`src/rtl/color_classifier.sv`:
```
// Averages windows of RGB samples, classifies each window average into a cube
// colour, and publishes a colour once enough consecutive windows agree.
module color_classifier #(
    parameter int unsigned      WIDTH          = 8,
    parameter int unsigned      SAMPLE_SHIFT   = 2,
    parameter int unsigned      STABLE_WINDOWS = 2,
    parameter logic [WIDTH-1:0] WHITE_MIN      = 'hA0,
    parameter logic [WIDTH-1:0] WHITE_SPREAD   = 'h30,
    parameter logic [WIDTH-1:0] Y_DELTA        = 'h30,
    parameter logic [WIDTH-1:0] O_DELTA        = 'h90,
    parameter logic [WIDTH-1:0] DARK_MAX       = 'h20
) (
    input  logic             clock,
    input  logic             reset_n,
    input  logic             clear,
    input  logic             sample_valid,
    output logic             sample_ready,
    input  logic [WIDTH-1:0] red,
    input  logic [WIDTH-1:0] green,
    input  logic [WIDTH-1:0] blue,
    output logic [2:0]       color,
    output logic             color_valid,
    output logic             busy
);

    // state    | meaning
    // ACCUM    | accepting samples into the window accumulators
    // CLASSIFY | window complete; register the class of the averages
    // DECIDE   | update stability history, publish colour, restart window

    localparam int unsigned ACC_W   = WIDTH + SAMPLE_SHIFT;
    localparam int unsigned CNT_W   = SAMPLE_SHIFT + 1;
    localparam int unsigned SAMPLES = 1 << SAMPLE_SHIFT;
    localparam logic [CNT_W-1:0] LAST_SAMPLE = CNT_W'(SAMPLES - 1);
    localparam logic [3:0]       STABLE_TC   = 4'(STABLE_WINDOWS);

    localparam logic [2:0] C_W    = 3'd0;
    localparam logic [2:0] C_O    = 3'd1;
    localparam logic [2:0] C_G    = 3'd2;
    localparam logic [2:0] C_R    = 3'd3;
    localparam logic [2:0] C_B    = 3'd4;
    localparam logic [2:0] C_Y    = 3'd5;
    localparam logic [2:0] C_NONE = 3'd6;

    typedef enum logic [1:0] {
        ACCUM    = 2'd0,
        CLASSIFY = 2'd1,
        DECIDE   = 2'd2
    } state_t;

    state_t           state;
    logic [ACC_W-1:0] acc_r;
    logic [ACC_W-1:0] acc_g;
    logic [ACC_W-1:0] acc_b;
    logic [CNT_W-1:0] count;
    logic [2:0]       raw_class;
    logic [2:0]       last_raw;
    logic [3:0]       stable_cnt;
    logic [3:0]       stable_next;
    logic [2:0]       window_class;

    function automatic logic [2:0] classify(input logic [WIDTH-1:0] r,
                                            input logic [WIDTH-1:0] g,
                                            input logic [WIDTH-1:0] b);
        logic [WIDTH-1:0] mx;
        logic [WIDTH-1:0] mn;
        logic [2:0]       cls;
        mx = r;
        if (g > mx) mx = g;
        if (b > mx) mx = b;
        mn = r;
        if (g < mn) mn = g;
        if (b < mn) mn = b;
        if (mx < DARK_MAX)
            cls = C_NONE;
        else if (mn >= WHITE_MIN && (mx - mn) <= WHITE_SPREAD)
            cls = C_W;
        else if (r >= g && r >= b) begin
            if ((r - g) <= Y_DELTA)
                cls = C_Y;
            else if ((r - g) <= O_DELTA)
                cls = C_O;
            else
                cls = C_R;
        end
        else if (g >= b)
            cls = C_G;
        else
            cls = C_B;
        return cls;
    endfunction

    // The upper WIDTH bits of each accumulator are the truncated average.
    assign window_class = classify(acc_r[ACC_W-1:SAMPLE_SHIFT],
                                   acc_g[ACC_W-1:SAMPLE_SHIFT],
                                   acc_b[ACC_W-1:SAMPLE_SHIFT]);

    always_comb begin
        stable_next = 4'd1;
        if (raw_class == last_raw)
            stable_next = (stable_cnt >= STABLE_TC) ? STABLE_TC : stable_cnt + 4'd1;
    end

    always_ff @(posedge clock) begin
        if (!reset_n) begin
            state        <= ACCUM;
            acc_r        <= '0;
            acc_g        <= '0;
            acc_b        <= '0;
            count        <= '0;
            raw_class    <= C_NONE;
            last_raw     <= C_NONE;
            stable_cnt   <= 4'd0;
            color        <= C_NONE;
            color_valid  <= 1'b0;
            sample_ready <= 1'b1;
            busy         <= 1'b0;
        end
        else if (clear) begin
            // Colour is deliberately held; only the history is flushed.
            state        <= ACCUM;
            acc_r        <= '0;
            acc_g        <= '0;
            acc_b        <= '0;
            count        <= '0;
            last_raw     <= C_NONE;
            stable_cnt   <= 4'd0;
            color_valid  <= 1'b0;
            sample_ready <= 1'b1;
            busy         <= 1'b0;
        end
        else begin
            color_valid <= 1'b0;
            case (state)
                ACCUM: begin
                    if (sample_valid && sample_ready) begin
                        acc_r <= acc_r + ACC_W'(red);
                        acc_g <= acc_g + ACC_W'(green);
                        acc_b <= acc_b + ACC_W'(blue);
                        count <= count + CNT_W'(1);
                        busy  <= 1'b1;
                        if (count == LAST_SAMPLE) begin
                            state        <= CLASSIFY;
                            sample_ready <= 1'b0;
                        end
                    end
                end
                CLASSIFY: begin
                    raw_class <= window_class;
                    state     <= DECIDE;
                end
                DECIDE: begin
                    last_raw   <= raw_class;
                    stable_cnt <= stable_next;
                    if (stable_next >= STABLE_TC && raw_class != color) begin
                        color       <= raw_class;
                        color_valid <= 1'b1;
                    end
                    acc_r        <= '0;
                    acc_g        <= '0;
                    acc_b        <= '0;
                    count        <= '0;
                    state        <= ACCUM;
                    sample_ready <= 1'b1;
                    busy         <= 1'b0;
                end
                default: begin
                    state        <= ACCUM;
                    sample_ready <= 1'b1;
                end
            endcase
        end
    end

endmodule
```
`config.mk`:
```
export PLATFORM = ihp-sg13g2
export DESIGN_NAME = color_classifier
export DESIGN_NICKNAME = d
export VERILOG_FILES = /design/src/rtl/color_classifier.sv
export SDC_FILE = /design/constraint.sdc
export NUM_CORES = 1
export LEC_CHECK = 0
export ABC_CLOCK_PERIOD_IN_PS = 3500
export BUFFER_PORTS_ARGS = -buffer_cell sg13g2_buf_2
export CAP_MARGIN = 20
export CORE_ASPECT_RATIO = 0.9
export CORE_UTILIZATION = 50
export CTS_CLUSTER_DIAMETER = 50
export CTS_CLUSTER_SIZE = 4
export DETAILED_ROUTE_END_ITERATION = 12
export MAX_ROUTING_LAYER = Metal4
export PLACE_DENSITY = 0.64
export REMOVE_ABC_BUFFERS = 1
export SYNTH_ARGS = -nofsm -noshare
export SYNTH_HDL_FRONTEND = slang
export SYNTH_SLANG_ARGS = --single-unit
```
`constraint.sdc`:
```
create_clock -name clock -period 3.5 [get_ports clock]
set_clock_uncertainty 0.05 [all_clocks]
set_input_delay 0.525 -clock clock [delete_from_list [all_inputs] [get_ports clock]]
set_output_delay 0.525 -clock clock [all_outputs]
set_load 0.02 [all_outputs]
```
==> results of run 1 <==
how the worst max path moves through the flow:
stage | endpoint | slack [ns]
5_1_grt | raw_class[2]$_SDFFE_PN1P_ | 0.04
2_1_floorplan | raw_class[2]$_SDFFE_PN1P_ | 0.36
4_1_cts | raw_class[2]$_SDFFE_PN1P_ | 0.38
3_3_place_gp | raw_class[2]$_SDFFE_PN1P_ | 0.54
3_5_place_dp | raw_class[2]$_SDFFE_PN1P_ | 0.41
6_report | raw_class[2]$_SDFFE_PN1P_ | 0.29
cells by family after synthesis:
kind of cell | after synthesis
compound gates | 209
xor+xnor | 37
buf+inv | 91
flops | 49
mux | 7
other cells | 1
simple gates | 311
through the flow:
stage,cell area [um2],util (%),total power (W),hold WS (ns)
final,9221,55.34,0.001329,0.2626
after detailed placement,9052,54.32,0.001097,0.2515
after floorplan,8404,-,0.001008,0.2269
after CTS,9221,55.34,0.001336,0.2658
after global routing,9221,55.34,0.001400,0.2853
after global placement,9052,54.32,0.001089,0.2410
critical path, stage by stage, from the launching register on:
cell and delay, ns:
dfrbpq_1 0.23, buf_1 0.18, nor2b_1 0.17, a21oi_1 0.08, a21oi_1 0.21, nor2_1 0.14, buf_1 0.17, nor2_2 0.18
mux2_1 0.20, a221oi_1 0.18, a22oi_1 0.23, buf_1 0.18, nand3_1 0.06, nand3_1 0.19, a221oi_1 0.20, nor3_1 0.06
or4_1 0.24, o21ai_1 0.06, a21oi_1 0.07
per-layer routing:
layer | track usage [%] | share of wire (%) | vias to the layer above | routed length (um)
Metal4 | 0 | 3.7 | 0 | 658
Metal2 | 21.70 | 50 | 2250 | 8951
Metal5 | - | 0 | - | 0
Metal3 | 14.43 | 46 | 155 | 8346
Metal1 | - | - | 2581 | -
state kept, by name, indices dropped and copies added (netlist names):
signal        cells
sample_ready      1
acc_r            10
stable_cnt        2
raw_class         3
acc_g            10
busy              1
color             3
state             2
count             3
color_valid       1
last_raw          3
acc_b            10
where the power goes:
part	switching (W)	internal [W]
combinational	0.000201	0.000127
sequential	0.00000878	0.000757
clock	0.000134	0.000101
total	0.000344	0.000985
cell usage after synthesis (2+ instances only):
library cell and count:
o21ai_1 74, and3_1 14, nand2b_1 22, a21oi_1 71
buf_4 2, nor3_1 33, dfrbpq_1 49, a22oi_1 19
nand3b_1 5, and2_1 5, inv_1 32, nor2_1 75
buf_1 46, nand3_1 28, xnor2_1 28, or3_1 4
buf_2 7, nor2b_1 26, nor4_1 6, or4_1 4
a21o_1 31, mux2_1 6, a221oi_1 13, or2_1 6
nand4_1 5, buf_8 4, xor2_1 9, nand2_1 75
layout make-up:
cell class | instances | area, um2 | area share [%]
Multi-Input combinational cell | 564 | 5474 | 59.37
Sequential cell | 49 | 2400 | 26.03
Timing Repair Buffer | 81 | 647.7 | 7.025
Tie cell | 49 | 355.6 | 3.857
Inverter | 32 | 174.2 | 1.889
Clock buffer | 9 | 130.6 | 1.417
Clock inverter | 7 | 38.10 | 0.4132
==> flow_summary.ini, run 1 <==
[synthesis]
synth_compound_area_share_pct = 24.70
synth_area_um2 = 8577
synth_top_area_share_pct = 27.99
yosysSeqAreaShare_pct = 27.99
synth_mux_area_share_pct = 1.502
synth_seq_cells = 49
ys_top_cells_by_area = dfrbpq_1, o21ai_1, a21oi_1, nand2_1, nor2_1
yosysWarningCount = 1
syn_area_per_cell_um2 = 12.17
ys_types = 34
synthSimpleGateAreaFrac_pct = 31.35
synth_flop_cell = dfrbpq_1
synth_top_cell_by_area = dfrbpq_1
synth-xor-area-share_pct = 6.262
synth_comb_area_leader = simple AND/OR/NAND/NOR gates
syn_inst = 705

[critical_path]
arrival_ns = 3.27
r2r_start = acc_g[8]$_SDFFE_PP0P_
crit_fanout = 8
crit_type = reg2reg
crit_path_start = acc_g[8]$_SDFFE_PP0P_
r2r_end = raw_class[2]$_SDFFE_PN1P_
cp.required_ns = 3.56
rr_worst_depth = 18
critPathCaptureType = flip-flop
start_kind = flip-flop
worst-r2r-setup-slack_ns = 0.29

[clock_tree]
hold_buffers = 0
cts.sinks = 49
cts_tree = done
clk_path_buf_depth = 2
clock_latency_ns = 0.24
cts_setup_buffers = 0
root_buffer = buf_4
clkTransAtPathRegs_ns = 0.05
htreeDepth = 3
post_cts_resized = 0
cts_made_buffers = 9

[min_path]
hold_path_depth = 2
holdCritStartpoint = busy$_SDFFE_PP0P_
min_to = busy$_SDFFE_PP0P_
holdCritPathClass = reg2reg

[place]
place_inst = 775
dp.final_hpwl_um = 14470
place_ws_ns = 0.4094
place_congestion = 0.6000
port_buffers = 33

[sta]
layout_min_cycle_time_ns = 3.209
finalSetupViolCount = 0
drv_fanout = 0
worstMarginPinSlew_ns = 0.4754
fmax_mhz = 311.6
setup_tns_ns = 0
rsz0062_at_grt = false
max_slew_margin_pct = 81.04
finalHoldViolations = 0
period_share_pct = 91.69
drv_slew = 0
setup_slack_ns = 0.2908

[route]
antenna_left = 0
wl_per_cell_um = 22.70
finalWirelength_um = 17960
via_per_inst = 6.303
drc = 0
firstDrtPassIters = 4
drtIter0Drc = 342
route.vias.total = 4986

[global_routing]
grt.overflow.total = 0
grt_pass1_wl_um = 29050
grt_max_degree = 9
grt_antenna_before_repair = 0
grt_usage_pct = 12.27
first_global_vias = 4886

[floorplanning]
die_y_um = 159.3
tap_cells = 0
die-area_um2 = 27560
fp.coreArea_um2 = 16660
start_util_pct = 51.47
chipWidth_um = 173.1
ioPinCount = 34
rows = 32

[layout]
syn2layout_area_growth_pct = 7.510
fin_nets = 814
layout_common_cells = nand2_1, nor2_1, o21ai_1, a21oi_1
final_cells = 791
antenna_cells = 0
fill_cells = 1028
drive_gt1_share_pct = 5.815

[job]
maxCapViolCount = 0

[power]
p_leak_nw = 487.4
cellPowerDensity_nw_per_um2 = 144.2
irDropWorstVdd_v = 0.002387

[status]
status = finished, final reports clean
Power figures use the tool's default switching activity.
==> run 2, diff against run 1 <==
==> constraint.sdc (replaced) <==
create_clock -name clock -period 3.5 [get_ports clock]
set_clock_uncertainty 0.05 [all_clocks]
set_input_delay 0.35 -clock clock [delete_from_list [all_inputs] [get_ports clock]]
set_output_delay 0.35 -clock clock [all_outputs]
set_load 0.02 [all_outputs]
==> run 2 against run 1 <==
Net effect:
- sequential share of layout area stayed put
- largest power group unchanged
- worst hold slack worse by 0.012 ns
- total power is 0.95% higher
- maximum frequency rose by 0.61%
==> flow_summary.ini, run 2 (synthesis gave the netlist of run 1 again) <==
[layout]
multi_input_area_um2 = 5474
fin_nets = 814
final_util_pct = 55.34
antenna_cells = 0
layout.area.seq_um2 = 2400
stdcell_area_um2 = 9221
biggestRegsByFlops = acc_b x10, acc_g x10, acc_r x10
syn2layout_area_growth_pct = 7.510
fill_cells = 1026
layout_common_cells = nand2_1, nor2_1, o21ai_1, a21oi_1
drive_gt1_share_pct = 5.815

[global_routing]
grt_antenna_before_repair = 0
grt_max_degree = 9
grt_pass1_wl_um = 29920
grt.overflow.total = 0
first_global_vias = 4928
grt_usage_pct = 12.59

[sta]
finalHoldViolations = 0
drv_slew = 0
rsz0062_at_grt = false
setup_tns_ns = 0
finalSetupViolCount = 0
layout_min_cycle_time_ns = 3.190
fmax_mhz = 313.5
worstMarginPinSlew_ns = 0.5107
period_share_pct = 91.13
max_slew_margin_pct = 79.63
drv_fanout = 0

[place]
place_congestion = 0.5968
port_buffers = 33
place_area_um2 = 9052
dp.final_hpwl_um = 14690

[floorplanning]
tap_cells = 0
ioPinCount = 34
die_y_um = 159.3
die-area_um2 = 27560
fp.coreArea_um2 = 16660
rows = 32
chipWidth_um = 173.1
start_util_pct = 51.47

[clock_tree]
cts_made_buffers = 9
root_buffer = buf_4
post_cts_resized = 0
clock_latency_ns = 0.24
clkTransAtPathRegs_ns = 0.06
cts_tree = done
cts.sinks = 49
htreeDepth = 3
cts_setup_buffers = 0
hold_buffers = 0
clk_path_buf_depth = 2

[critical_path]
cp_cell_sequence = buf_1 > xnor2_1 > nand4_1 > nand2b_1 > a21oi_2 > nor2_2 > a221oi_1 > a221oi_1 > a22oi_1 > buf_1 > nand2b_1 > nand3_1 > a221oi_1 > nor3_1 > or4_1 > o21ai_1 > a21oi_1
cp.required_ns = 3.56
crit_type = reg2reg
path_common_cell = a221oi_1
start_kind = flip-flop
max_stage_delay_ns = 0.26
arrival_ns = 3.25
critPathCaptureType = flip-flop
slowest_stage = nand4_1
crit_fanout = 8

[route]
via_per_inst = 6.321
wl_per_cell_um = 23.11
drtIter0Drc = 313
antenna_left = 0
firstDrtPassIters = 4
drc = 0
finalWirelength_um = 18280
route.vias.total = 5000

[status]
status = finished, final reports clean

[min_path]
holdCritPathClass = in2reg

[power]
irDropWorstVdd_v = 0.002247
p_leak_nw = 488.2
cellPowerDensity_nw_per_um2 = 145.5

[job]
maxCapViolCount = 0
run 2: final timing paths:
| kind | startpoint | slack [ns] | cells past startpoint | end |
|---|---|---|---|---|
| worst max-delay path | acc_g[8]$_SDFFE_PP0P_ | 0.31 | 17 | raw_class[2]$_SDFFE_PN1P_ |
| worst min-delay path | reset_n | 0.25 | 2 | color[1]$_SDFFE_PN1P_ |
| worst max register to register | acc_g[8]$_SDFFE_PP0P_ | 0.31 | 17 | raw_class[2]$_SDFFE_PN1P_ |
| worst min register to register | stable_cnt[1]$_SDFFE_PP0P_ | 0.26 | 2 | stable_cnt[1]$_SDFFE_PP0P_ |
run 2: layout make-up:
type	instances	area share (%)
tie	49	3.857
sequential	49	26.03
clock inverter	7	0.4132
inverter	32	1.889
timing repair buffer	81	7.025
multi-input combinational	564	59.37
clock buffer	9	1.417
run 2: routing by layer:
metal / GRT usage, % / wire length, um
Metal2: 22.27 / 9124
Metal3: 14.77 / 8492
Metal4: 0.04905 / 661
Metal5: - / 0
run 2: report_power, final:
group          internal [W]  switching (W)
registers          0.000756     0.00000918
clock network      0.000101       0.000145
logic              0.000127       0.000202
total              0.000984       0.000357
run 2: stage by stage:
step / hold WS, ns / worst slack (ns) / cells / total power (W)
after floorplan: 0.2269 / 0.3630 / 694 / 0.001008
after global placement: 0.2401 / 0.5466 / 775 / 0.001089
after detailed placement: 0.2481 / 0.3960 / 775 / 0.001099
after CTS: 0.2440 / 0.3734 / 791 / 0.001342
after global routing: 0.2377 / 0.06237 / 791 / 0.001410
final: 0.2505 / 0.3103 / 791 / 0.001342
run 2: worst max-delay path, delay by kind of cell (launching register included):
family / cells / cell delay [ns]
and+or+nand+nor: 7 / 1.16
xor gates and xnor gates: 1 / 0.22
DFF: 1 / 0.23
buffers and inverters: 2 / 0.38
AOI/OAI and AO/OA: 7 / 1.03
==> run 3, diff against run 2 <==
--- a/config.mk
+++ b/config.mk
@@ -8,13 +8,15 @@
 export ABC_CLOCK_PERIOD_IN_PS = 3500
 export BUFFER_PORTS_ARGS = -buffer_cell sg13g2_buf_2
 export CAP_MARGIN = 20
+export CELL_PAD_IN_SITES_DETAIL_PLACEMENT = 0
+export CELL_PAD_IN_SITES_GLOBAL_PLACEMENT = 2
 export CORE_ASPECT_RATIO = 0.9
-export CORE_UTILIZATION = 50
+export CORE_UTILIZATION = 38
 export CTS_CLUSTER_DIAMETER = 50
 export CTS_CLUSTER_SIZE = 4
 export DETAILED_ROUTE_END_ITERATION = 12
 export MAX_ROUTING_LAYER = Metal4
-export PLACE_DENSITY = 0.64
+export PLACE_DENSITY = 0.78
 export REMOVE_ABC_BUFFERS = 1
 export SYNTH_ARGS = -nofsm -noshare
 export SYNTH_HDL_FRONTEND = slang
==> run 3 against run 2 <==
Net effect:
- sequential share of layout area fell by 0.25 points
- setup slack better by 0.038 ns
- clock-buffer cell count unchanged
- final cell count up 0.13%
- sequential power is 0.5% higher
- global-route usage shrank 2.2 points
- critical endpoint unchanged
- largest cell class unchanged
==> flow_summary.ini, run 3 (synthesis gave the netlist of run 1 again) <==
[route]
wl_metal2_um = 8994
via_per_inst = 6.114
drc = 0
wl_metal3_um = 9040
wl_per_cell_um = 23.63
drtIter0Drc = 244
wl_metal4_um = 678
firstDrtPassIters = 4
finalWirelength_um = 18710
antenna_left = 0
route.vias.total = 4842
top_layer = Metal4

[critical_path]
cp.required_ns = 3.50
rr_worst_depth = 17
arrival_ns = 3.15
r2r_start = acc_r[8]$_SDFFE_PP0P_
critPathCaptureType = flip-flop
crit_path_start = acc_r[8]$_SDFFE_PP0P_
crit_fanout = 8
start_kind = flip-flop
r2r_end = raw_class[2]$_SDFFE_PN1P_
worst-r2r-setup-slack_ns = 0.35
crit_end = raw_class[2]$_SDFFE_PN1P_
crit_type = reg2reg

[layout]
fin_nets = 815
final_cells = 792
fill_cells = 1464
layout_common_cells = nand2_1, nor2_1, o21ai_1, a21oi_1
final_util_pct = 42.15
biggestRegsByFlops = acc_b x10, acc_g x10, acc_r x10
antenna_cells = 0
syn2layout_area_growth_pct = 8.547
drive_gt1_share_pct = 5.808

[global_routing]
grt_usage_pct = 10.40
grt_pass1_wl_um = 30560
first_global_vias = 4920
grt_antenna_before_repair = 0
grt_max_degree = 9
grt.overflow.total = 0

[floorplanning]
chipWidth_um = 193.4
fp.coreArea_um2 = 22090
start_util_pct = 38.83
die-area_um2 = 34330
rows = 37
ioPinCount = 34
die_y_um = 177.5
tap_cells = 0

[sta]
setup_slack_ns = 0.3485
drv_slew = 0
layout_min_cycle_time_ns = 3.152
fmax_mhz = 317.3
finalSetupViolCount = 0
drv_fanout = 0
period_share_pct = 90.04
finalHoldViolations = 0
setup_tns_ns = 0
worstMarginPinSlew_ns = 0.4417
rsz0062_at_grt = false
max_slew_margin_pct = 82.39

[place]
place_congestion = 0.5865
port_buffers = 33
place_inst = 776
dp.final_hpwl_um = 15370
place_ws_ns = 0.3304

[job]
maxCapViolCount = 0

[clock_tree]
cts_setup_buffers = 0
htreeDepth = 3
clk_path_buf_depth = 2
cts.sinks = 49
cts_made_buffers = 9
clock_latency_ns = 0.18
root_buffer = buf_8
hold_buffers = 0
post_cts_resized = 0
clkTransAtPathRegs_ns = 0.03
cts_tree = done

[power]
p_leak_nw = 816.7
irDropWorstVdd_v = 0.001368
cellPowerDensity_nw_per_um2 = 155.0

[min_path]
holdCritStartpoint = count[2]$_SDFFE_PP0P_
holdCritPathClass = reg2reg

[status]
status = finished, final reports clean
## run 3: cell types whose count changed in the layout (fill, tap and decap cells not counted), sizes merged
| cell | before | now |
|---|---|---|
| buf | 90 | 91 |
## run 3: worst max-delay path, stage by stage, from the launching register on
cell and delay [ns]:
dfrbpq_1 0.24, buf_1 0.18, xnor2_1 0.19, nand4_1 0.27
nand2b_1 0.17, a21oi_2 0.17, nor2_2 0.15, a221oi_1 0.18
a221oi_1 0.11, a22oi_1 0.21, buf_1 0.20, nand2b_1 0.10
nand3_1 0.19, a221oi_1 0.20, nor3_1 0.06, or4_1 0.23
o21ai_1 0.06, a21oi_1 0.08
## run 3: report_power, final
group / internal, W / switching (W) / total, W
Combinational: 0.000127 / 0.000201 / 0.000329
Clock: 0.000195 / 0.000150 / 0.000346
Sequential: 0.000760 / 0.00000828 / 0.000769
## run 3: final cells by class
type | instances | area (um2) | share of cell area [%]
Timing Repair Buffer | 82 | 655.0 | 7.036
Sequential cell | 49 | 2400 | 25.78
Inverter | 32 | 174.2 | 1.871
Clock inverter | 7 | 38.10 | 0.4093
Tie cell | 49 | 355.6 | 3.820
Multi-Input combinational cell | 564 | 5474 | 58.80
Clock buffer | 9 | 212.3 | 2.280
## run 3: worst min path at each step
stage,endpoint,cells after the start
detailed placement,state[0]$_SDFFE_PP0P_,1
global route,state[0]$_SDFFE_PP0P_,1
CTS,state[0]$_SDFFE_PP0P_,1
global placement,stable_cnt[1]$_SDFFE_PP0P_,2
floorplan,state[0]$_SDFFE_PP0P_,1
finish,state[0]$_SDFFE_PP0P_,1
## run 3: metrics by stage
step	total power [W]	hold slack, ns	cell area [um2]
4_1_cts	0.001457	0.2561	9310
3_5_place_dp	0.001104	0.2464	9059
3_3_place_gp	0.001101	0.2401	9059
2_1_floorplan	0.001008	0.2269	8404
6_report	0.001443	0.2549	9310
5_1_grt	0.001522	0.2858	9310
## run 3: routing by layer
metal   GRT usage, %  vias to the layer above
Metal1             -                     2588
Metal2         17.22                     2157
Metal3         13.17                       97
Metal4       0.06451                        0
Metal5             -                        -
